## src/rtl/echo_rx_pkg.sv

```systemverilog
// rtl/echo_rx_pkg.sv - shared state encoding and default constants for the echo receiver
// Contents: rx_state_e (IDLE/BLANK/LISTEN/DONE) and the default parameter values.
package echo_rx_pkg;

    typedef enum logic [1:0] {
        ST_IDLE   = 2'd0,
        ST_BLANK  = 2'd1,
        ST_LISTEN = 2'd2,
        ST_DONE   = 2'd3
    } rx_state_e;

    localparam int DEF_CNT_W          = 22;
    localparam int DEF_BLANK_CYCLES   = 25000;     // 0.5 ms at 50 MHz
    localparam int DEF_TIMEOUT_CYCLES = 1900000;   // 38 ms at 50 MHz
    localparam int DEF_DEBOUNCE       = 4;

endpackage

```

## src/rtl/echo_sync_debounce.sv

```systemverilog
// rtl/echo_sync_debounce.sv - 2-flop synchronizer plus armed debounce for the active-low echo input
// Ports: gclk, rstn (async, active-low), out_4 (async echo, active-low),
//        clear (hold debounce idle), arm (listening window open), detect (echo confirmed this cycle).
module echo_sync_debounce
    import echo_rx_pkg::*;
#(
    parameter int DEBOUNCE = DEF_DEBOUNCE
) (
    input  logic gclk,
    input  logic rstn,
    input  logic out_4,
    input  logic clear,
    input  logic arm,
    output logic detect
);

    localparam int DB_W = $clog2(DEBOUNCE + 1);
    localparam logic [DB_W-1:0] DB_LAST = DB_W'(DEBOUNCE - 1);

    logic [1:0]      sync_q;     // sync_q[1] is the only bit safe to use
    logic            armed_q;    // a high (inactive) sample has been seen in this window
    logic [DB_W-1:0] db_cnt_q;   // consecutive low samples counted so far
    logic            echo_low;

    assign echo_low = ~sync_q[1];

    always_ff @(posedge gclk or negedge rstn) begin
        if (!rstn) begin
            sync_q <= '0;
        end else begin
            sync_q <= {sync_q[0], out_4};
        end
    end

    // Lows only count once armed, so a comparator still low from ringdown
    // must first go inactive before any echo can be reported.
    always_ff @(posedge gclk or negedge rstn) begin
        if (!rstn) begin
            armed_q  <= 1'b0;
            db_cnt_q <= '0;
        end else if (clear) begin
            armed_q  <= 1'b0;
            db_cnt_q <= '0;
        end else if (arm) begin
            if (!echo_low) begin
                armed_q  <= 1'b1;
                db_cnt_q <= '0;
            end else if (armed_q && (db_cnt_q != DB_LAST)) begin
                db_cnt_q <= db_cnt_q + 1'b1;
            end
        end
    end

    // The DEBOUNCE-th low sample is the current one, so detect is combinational.
    assign detect = arm & armed_q & echo_low & (db_cnt_q == DB_LAST);

endmodule

```

## src/rtl/echo_receiver.sv

```systemverilog
// rtl/echo_receiver.sv - ultrasonic echo time-of-flight receiver with blanking, debounce and timeout
// Ports: gclk, rstn (async, active-low), measure_en, burst_finish (time-zero pulse),
//        out_4 (async echo, active-low), tof_count, tof_valid, timeout, busy.
module echo_receiver
    import echo_rx_pkg::*;
#(
    parameter int CNT_W          = DEF_CNT_W,
    parameter int BLANK_CYCLES   = DEF_BLANK_CYCLES,
    parameter int TIMEOUT_CYCLES = DEF_TIMEOUT_CYCLES,
    parameter int DEBOUNCE       = DEF_DEBOUNCE
) (
    input  logic             gclk,
    input  logic             rstn,
    input  logic             measure_en,
    input  logic             burst_finish,
    input  logic             out_4,
    output logic [CNT_W-1:0] tof_count,
    output logic             tof_valid,
    output logic             timeout,
    output logic             busy
);

    // Transitions fire on the last cycle before the counter reaches the limit,
    // so the counter and the state change together on the same edge.
    localparam logic [CNT_W-1:0] BLANK_LAST   = CNT_W'(BLANK_CYCLES - 1);
    localparam logic [CNT_W-1:0] TIMEOUT_LAST = CNT_W'(TIMEOUT_CYCLES - 1);
    // Detection trails the echo edge by 2 sync stages plus DEBOUNCE-1 extra samples.
    localparam logic [CNT_W-1:0] TOF_COMP     = CNT_W'(DEBOUNCE + 1);

    rx_state_e        state_q, state_d;
    logic [CNT_W-1:0] cnt_q;     // index of the current cycle, burst_finish cycle being 0
    logic [CNT_W-1:0] tof_q;
    logic             hit_q;     // DONE was reached by detection rather than timeout
    logic             listening;
    logic             restart;
    logic             finish;
    logic             detect;

    assign listening = (state_q == ST_LISTEN);
    assign restart   = measure_en & burst_finish & (state_q != ST_DONE);
    assign finish    = listening & (state_d == ST_DONE);

    echo_sync_debounce #(
        .DEBOUNCE (DEBOUNCE)
    ) u_sync_debounce (
        .gclk   (gclk),
        .rstn   (rstn),
        .out_4  (out_4),
        .clear  (~listening),
        .arm    (listening),
        .detect (detect)
    );

    // State register
    always_ff @(posedge gclk or negedge rstn) begin
        if (!rstn) begin
            state_q <= ST_IDLE;
        end else begin
            state_q <= state_d;
        end
    end

    // Next-state logic; abort by burst_finish outranks detection and timeout
    always_comb begin
        state_d = state_q;
        unique case (state_q)
            ST_IDLE: begin
                if (restart) state_d = ST_BLANK;
            end
            ST_BLANK: begin
                if (!measure_en)              state_d = ST_IDLE;
                else if (burst_finish)        state_d = ST_BLANK;
                else if (cnt_q == BLANK_LAST) state_d = ST_LISTEN;
            end
            ST_LISTEN: begin
                if (!measure_en)                          state_d = ST_IDLE;
                else if (burst_finish)                    state_d = ST_BLANK;
                else if (detect || cnt_q == TIMEOUT_LAST) state_d = ST_DONE;
            end
            ST_DONE: begin
                state_d = ST_IDLE;
            end
            default: state_d = ST_IDLE;
        endcase
    end

    // Counter and result registers. The counter stops in DONE at TIMEOUT_CYCLES
    // at most, so it never wraps.
    always_ff @(posedge gclk or negedge rstn) begin
        if (!rstn) begin
            cnt_q <= '0;
            tof_q <= '0;
            hit_q <= 1'b0;
        end else begin
            if (restart) begin
                cnt_q <= CNT_W'(1);
            end else if (state_q == ST_BLANK || state_q == ST_LISTEN) begin
                cnt_q <= cnt_q + 1'b1;
            end
            if (finish) begin
                hit_q <= detect;
                if (detect) tof_q <= cnt_q - TOF_COMP;
            end
        end
    end

    // Output logic
    always_comb begin
        busy      = 1'b0;
        tof_valid = 1'b0;
        timeout   = 1'b0;
        unique case (state_q)
            ST_BLANK, ST_LISTEN: busy = 1'b1;
            ST_DONE: begin
                tof_valid = hit_q;
                timeout   = ~hit_q;
            end
            default: ;
        endcase
    end

    assign tof_count = tof_q;

endmodule

```

## config.mk

```make
export PLATFORM = asap7
export DESIGN_NAME = echo_receiver
export DESIGN_NICKNAME = d
export VERILOG_FILES = /design/src/rtl/echo_rx_pkg.sv /design/src/rtl/echo_sync_debounce.sv /design/src/rtl/echo_receiver.sv
export SDC_FILE = /design/constraint.sdc
export NUM_CORES = 1
export LEC_CHECK = 0
export BUFFER_PORTS_ARGS = -buffer_cell BUFx4_ASAP7_75t_R
export CELL_PAD_IN_SITES_DETAIL_PLACEMENT = 1
export CELL_PAD_IN_SITES_GLOBAL_PLACEMENT = 1
export CORE_MARGIN = 2
export CORE_UTILIZATION = 45
export CORNER = BC
export CTS_BUF_LIST = BUFx8_ASAP7_75t_R
export CTS_CLUSTER_DIAMETER = 40
export DETAILED_ROUTE_END_ITERATION = 8
export PLACE_DENSITY_LB_ADDON = 0.1
export REMOVE_ABC_BUFFERS = 1
export SLEW_MARGIN = 10
export SYNTH_ARGS = -nofsm -noshare
export SYNTH_HDL_FRONTEND = slang
export SYNTH_SLANG_ARGS = --single-unit
```

## constraint.sdc

```tcl
# times in ps, capacitances in fF
create_clock -name gclk -period 290 [get_ports gclk]
set_clock_uncertainty 10 [all_clocks]
set_input_delay 58 -clock gclk [delete_from_list [all_inputs] [get_ports gclk]]
set_output_delay 58 -clock gclk [all_outputs]
set_load 10 [all_outputs]
```

==> results.md, run 1 <==
- For this run, the number of Yosys warnings is 1.
- The count of cells resized by post-cts repair is 0.
- The data arrival time at the worst-slack endpoint is between 150 and 200 ps.
- Dividing the detail-routed wire length by the instance count gives approximately 1.7 um.
- The required time of the critical path is around 220 ps.
- The overall die height is about 14 um.
- The first-pass detailed-route iteration total is 4.
- The mapped netlist covers between 40 and 50 sq um.
- The maximum number of buffers from clock root to sink is 2.
- The critical path launch point is state_q[0].
- 30 I/O pins were placed.
- The largest net degree at the start of global routing is 54.
- TritonCTS built the clock tree.
- The fraction of layout cells with a size suffix above 1 is 29.6%.
- The post-route non-filler standard cell count is 461.
- The worst hold path terminates at u_sync_debounce.sync_q[0].
- The number of buffers created by CTS is 5.
- The port buffer count is 29.
- The peak clock frequency supported by timing is 3910 MHz.
- The synthesized area divided by synthesized cell count is 0.144 sq um.
- Once routing completed, OpenROAD measured the worst setup slack at between 30 and 40 ps.
- Across the run, the number of max-cap violations was 0.
- The worst path uses between 80% and 90% of the clock period.
- The clock net in this run drives a total of 53 sinks.
- The biggest area consumer among synthesized cells is DFFASRHQNx1_ASAP7_75t_R.
- The startpoint identified for the worst hold timing path is out_4.
- In this run the tightest slew margin relative to its limit is 62.9%.
- The setup total negative slack is 0 ps.
- The largest driver fanout on the critical path is 9.
- After the first detailed-routing iteration, the DRC count stood at between 70 and 80.
- In this run the number of H-tree levels came out at 2.
- The final number of setup-violating endpoints is 0.
- The area growth from synthesis to layout is 15.7%.
- The highest ir drop seen on vdd is 3.47 mV.
- Setup repair after global routing left no endpoint under its margin.
- The run finished with clean final reports.
- The wire-length estimate of the detail-placed layout is roughly 590 um.
- The flip-flop and latch count after synthesis is 53.
- The type of the setup path with the least slack is register to output pin.
- The number of nets in the finished design is 393.
- The clock latency at the later pin of the worst-skew pair is 38 ps.
- The routed wire length is 784 um.
- CTS placed an instance of BUFx8_ASAP7_75t_R at the clock tree root.
- The count of distinct cell types in the synthesized netlist is 32.
- The number of standard cells after synthesis is approximately 320.
- For this design the ratio of total power to cell area is 10500 mW/mm^2.
- The die extent in x is 14.1 um.
- In this run the biggest area consumer among cell types represents between 40 and 50% of the synthesized area.
- The total via count in the routed design is approximately 2900.
- The destination of the worst register-to-register timing path is cnt_q[20].
- Once the floorplan was initialized, standard cells occupied around 47% of the core.
- The depth of the most critical reg-to-reg path is 5.
- The worst setup path is launched from a register.
- For this design the static power due to leakage is roughly 0.031 uW.
- The die outline area is a little under 200 sq um.
- The final hold violation count is 0.
- Summing the sequential cell areas from Yosys gives between 40% and 50% of the chip area.
- The startpoint of the worst register-to-register path is cnt_q[4].
- The count of placed standard cells including taps is between 400 and 500.
- The final weighted congestion in routability-driven placement is between 0.5 and 0.6.
- The total track usage is under 10%.
- The number of antenna diodes in the final layout is 0.
- After detailed routing, the number of remaining DRC violations is 0.
- Once the clock tree was built, the setup fixing pass inserted 0 buffers.
- For flop-to-flop paths, the worst setup slack is approximately 47 ps.
- The wire length of the first global-routing pass is ~1300 um.
- The path category of the worst min-delay check is input pin to register.
- The area of the core is 97.1 sq um.
- The number of cells on the worst hold path is 1.
- The count of nets left with antenna violations once routing finished came out at 0.
- Ranked by total cell area, the synthesized netlist is headed by DFFASRHQNx1_ASAP7_75t_R 44%, XNOR2x2_ASAP7_75t_R 7.7%, AO21x1_ASAP7_75t_R 5.2%, AND3x1_ASAP7_75t_R 4.8%, NOR2x1_ASAP7_75t_R 4.8%.
- Dividing the detail-routed via count by the number of cells gives between 6 and 7.
- Clock-pin slew was measured on the worst setup and hold paths at roughly 14 ps.
- For the pin with the worst max-slew slack, the measured transition is ~120 ps.
- Timing analysis after detailed placement gives a worst setup slack of around 50 ps.
- The total global routing overflow is 0.
- The final critical delay including setup and external delays is approximately 260 ps.
- The worst setup path is captured at an output pin.
- The max-slew violation count was 0.
- After clock tree synthesis, the flow added hold-fix buffers numbering 0.
- The floorplan has 36 rows.
- The via count of the first global-routing pass is between 2000 and 3000.
## worst max-delay path by stage
stage	to	slack, ps	cells past startpoint
CTS	busy	34	3
global placement	cnt_q[15]	52	5
detailed placement	cnt_q[15]	50	5
floorplan	tof_count[2]	5	4
finish	busy	34	3
global route	busy	28	3
## cells in the final DEF (no fill, tap or decap), drive strengths merged, types with 13 or more instances in the layout
cell	instances
XOR2	13
AND3	25
DFFASRHQN	53
AO21	27
INV	40
OR3	13
NOR2	27
TIEHI	53
BUF	43
AND2	20
XNOR2	23
## cell usage after synthesis, drive strengths merged
library cell and count:
AOI211 1, XOR2 13, AND4 6, TIEHI 1
XNOR2 23, BUF 25, OAI21 7, AND3 25
OR4 8, AND2 20, AOI21 2, INV 38
AO21 27, NOR3 1, NOR2 27, OA211 5
NAND2 5, AND5 6, OR3 13, OR5 5
OR2 3, OA21 3, DFFASRHQN 53
## worst max-delay path, stage by stage (launching register included)
cell and delay [ps]:
DFFASRHQNx1_ASAP7_75t_R 64, XNOR2x2_ASAP7_75t_R 43, INVx3_ASAP7_75t_R 13, BUFx4_ASAP7_75t_R 27
## registers in the layout, indices dropped and copies added (netlist names)
signal and cells:
cnt_q 22, tof_count 22, u_sync_debounce.db_cnt_q 3, state_q 2
u_sync_debounce.sync_q 2, hit_q 1, u_sync_debounce.armed_q 1
## power breakdown
part,internal [uW],switching [uW]
Clock,96.5,88.6
Combinational,95.2,73.8
Sequential,198,4.26
## logic make-up (layout without fill, tap and decap cells)
| group | after synthesis | in the layout | synth area share [%] |
|---|---|---|---|
| XOR/XNOR | 36 | 36 | 12.7 |
| AO/OA/AOI/OAI | 45 | 45 | 9.81 |
| flip-flops | 53 | 53 | 44.0 |
| other | 1 | 53 | 0.0959 |
| AND/OR/NAND/NOR | 119 | 119 | 25.2 |
| buffers and inverters | 63 | 83 | 8.18 |
## metal layers
metal / track usage (%) / wire [um]
M4: 1.90 / 56
M7: 0 / 0
M2: 10.8 / 309
M6: 0 / 0
M5: 1.02 / 10
M3: 10.9 / 407
## cell type report
cell class | count | area [sq um]
inverter | 38 | 1.69
tap | 72 | 2.10
sequential | 53 | 20.1
timing repair buffer | 37 | 3.66
tie | 53 | 2.32
clock inverter | 2 | 0.117
clock buffer | 6 | 1.05
multi-input combinational | 200 | 21.8
fill | 700 | 44.3
## metrics by stage
step	utilization (%)	total power, uW	area, sq um	hold WS (ps)
after floorplan	-	352	45.9	20.8
after global placement	53.2	376	51.6	21.4
after detailed placement	53.2	377	51.6	22.1
after CTS	54.4	561	52.8	12.3
after global routing	54.4	574	52.8	11.1
final	54.4	556	52.8	13.1
Power figures use the tool's default switching activity.
==> run 2, diff against run 1 <==
==> constraint.sdc (replaced) <==
# times in ps, capacitances in fF
create_clock -name gclk -period 290 [get_ports gclk]
set_clock_uncertainty 10 [all_clocks]
set_input_delay 72.5 -clock gclk [delete_from_list [all_inputs] [get_ports gclk]]
set_output_delay 72.5 -clock gclk [all_outputs]
set_load 10 [all_outputs]
==> run 2 against run 1 <==
  * Routed wire length up 1.5%
  * Register-to-register slack got worse by 2 ps
  * Combinational power is essentially flat
  * Die area unchanged
  * Maximum frequency down 4.7%
  * Clock power shrank 9%
  * Cell area barely moved
  * Global-route usage barely moved
  * Core utilization about the same
  * Critical path depth did not move
  * Critical endpoint unchanged
  * Largest power group unchanged
==> results.md, run 2 (same netlist as run 1, synthesis figures left out) <==
- The capture endpoint of the worst hold path is u_sync_debounce.sync_q[1] (was u_sync_debounce.sync_q[0]).
- The final critical delay including setup and external delays came to 268 ps (was 256 ps).
- The cell area power density is 10200 mW/mm^2 (was 10500 mW/mm^2).
- The type of element launching the critical path is a register (unchanged).
- The worst-path cell with the longest stage delay is DFFASRHQNx1_ASAP7_75t_R (unchanged).
- The fraction of layout cells with a size suffix above 1 is 29.9% (was 29.6%).
- The final hold violation count is 0 (unchanged).
- The slack of the worst reg-to-reg path came to 45 ps (was 47 ps).
- The kind of end point of the critical path is an output pin (unchanged).
- The count of maximum capacitance violations is 0 (unchanged).
- The total track usage is 5.02% (was 5.07%).
- The clock transition at the registers of the reported paths is 14 ps (about the same).
- The highest ir drop seen on vdd is 3.26 mV (was 3.47 mV).
- The final weighted congestion in routability-driven placement came to 0.534 (was 0.539).
- The site row count is 36 (unchanged).
- The port buffer count came to 29 (unchanged).
- The maximum level of the CTS H-tree is 2 (unchanged).
- The path category of the worst min-delay check is register to register (was input pin to register).
- The largest net degree at the start of global routing is 54 (unchanged).
- The first-pass detailed-route iteration total is 3 (was 4).
- The die outline area is 198 sq um (unchanged).
- The max-slew violation count is 0 (unchanged).
- The final cell utilization of the core is 54.4% (about the same).
- The die extent in x is 14.1 um (unchanged).
- The number of cells on the worst hold path is 1 (unchanged).
- The total via count in the routed design was 2880 (was 2874).
- The number of nets in the finished design came to 395 (was 393).
- The overall die height is 14.1 um (unchanged).
- The routed wire length is 796 um (was 784 um).
- The average detailed-routed wire length per instance came to 1.72 um (was 1.70 um).
- The data arrival time at the worst-slack endpoint is 186 ps (was 188 ps).
- The destination of the worst register-to-register timing path is cnt_q[20] (unchanged).
- The via count of the first global-routing pass is 2789 (was 2864).
- The clock tree from TritonCTS is built (unchanged).
- The post-CTS setup buffer count is 0 (unchanged).
- The number of buffers created by CTS is 5 (unchanged).
- The root buffer cell is BUFx8_ASAP7_75t_R (unchanged).
- The initial cell density of the core came to 47.0% (unchanged).
- Status: complete, no violations (unchanged).
- Top library cells by usage in the layout, fill and taps aside: 53 x DFFASRHQNx1_ASAP7_75t_R, 53 x TIEHIx1_ASAP7_75t_R, 38 x INVx1_ASAP7_75t_R (unchanged).
- The slew at the pin closest to its max-slew limit is 115 ps (was 119 ps).
- The total global routing overflow was 0 (unchanged).
- The number of clock sinks seen by CTS came to 53 (unchanged).
- The number of I/O pins is 30 (unchanged).
- RSZ-0062 raised after global routing: false (unchanged).
- The area of the core is 97.1 sq um (unchanged).
- The part of the cycle the worst path needs is 92.6% (was 88.2%).
- The depth of the most critical reg-to-reg path is 5 (unchanged).
- The post-synthesis to final-layout area growth came to 15.8% (was 15.7%).
- The placed wire-length estimate after detailed placement was 598 um (was 587 um).
- The setup total negative slack came to 0 ps (unchanged).
- The leakage power is 0.0315 uW (was 0.0314 uW).
- The antenna diode count is 0 (unchanged).
- The required time of the critical path was 208 ps (was 222 ps).
- The count of unresolved DRC violations after routing came to 0 (unchanged).
- The peak clock frequency supported by timing came to 3720 MHz (was 3910 MHz).
- The maximum number of buffers from clock root to sink is 2 (unchanged).
- The startpoint of the worst hold path was u_sync_debounce.sync_q[0] (was out_4).
- The worst-case headroom to the max-slew limit is 63.9% (was 62.9%).
- The type of the setup path with the least slack is register to output pin (unchanged).
- The count of cells resized by post-cts repair was 0 (unchanged).
- The hold buffer count at cts is 0 (unchanged).
- The startpoint of the worst register-to-register path was cnt_q[4] (unchanged).
- The detailed-route vias per instance is 6.22 (was 6.23).
- The final number of setup-violating endpoints came to 0 (unchanged).
- The longest individual stage delay on the worst path is 61 ps (was 64 ps).
- The worst hold slack came to 22.3 ps (was 13.1 ps).
- The largest driver fanout on the critical path is 9 (unchanged).
- The number of DRC violations after detailed-routing iteration 0 is 55 (was 77).
- The wire length of the first global-routing pass is 1330 um (was 1340 um).
- The clock latency at the later pin of the worst-skew pair came to 38 ps (about the same).
- The final antenna-violating net count is 0 (unchanged).
- Sequence of cells on the critical path: XNOR2x2 -> INVx3 -> BUFx4 (unchanged).
[run 2: cell count changes in the layout (fill, tap and decap cells not counted)]
| cell | delta |
|---|---|
| INVx2_ASAP7_75t_R | +2 |
| BUFx8_ASAP7_75t_R | -1 |
| INVx3_ASAP7_75t_R | -1 |
| BUFx3_ASAP7_75t_R | +2 |
[run 2: critical path: cells and delay by family, from the launching register on]
family,cells,cell delay (ps)
flops,1,61
xor+xnor,1,44
buf+inv,2,41
[run 2: final cells by class]
type	instances	area (sq um)
Sequential cell	53	20.1
Multi-Input combinational cell	200	21.8
Inverter	38	1.69
Tap cell	72	2.10
Timing Repair Buffer	39	3.83
Tie cell	53	2.32
Clock buffer	5	0.875
Clock inverter	3	0.160
Fill cell	681	44.3
[run 2: stage by stage]
step / power (uW) / cell area [sq um] / setup slack, ps / instances
floorplan: 352 / 45.9 / 2.92 / 344
global placement: 376 / 51.8 / 50.2 / 455
detailed placement: 378 / 51.8 / 48.7 / 455
CTS: 545 / 52.8 / 20.3 / 463
global route: 560 / 52.8 / 14.3 / 463
finish: 540 / 52.8 / 21.5 / 463
[run 2: where the power goes]
| group | total [uW] | internal, uW | switching [uW] |
|---|---|---|---|
| Sequential | 201 | 198 | 3.39 |
| Clock | 168 | 81.5 | 86.9 |
| Combinational | 171 | 95.9 | 74.7 |
| Total | 540 | 375 | 165 |
[run 2: routing by layer]
layer	track usage, %	up-vias	wire, um
M7	0	-	0
M6	0	0	0
M5	0.861	0	9
M4	1.78	13	63
M3	10.6	119	408
M2	11.2	1620	315
M1	-	1128	-
[run 2: worst max-delay path by stage]
stage / endpoint / from
2_1_floorplan: tof_count[2] / burst_finish
3_3_place_gp: cnt_q[17] / cnt_q[4]
3_5_place_dp: cnt_q[20] / cnt_q[4]
4_1_cts: busy / state_q[1]
5_1_grt: busy / state_q[1]
6_report: busy / state_q[1]
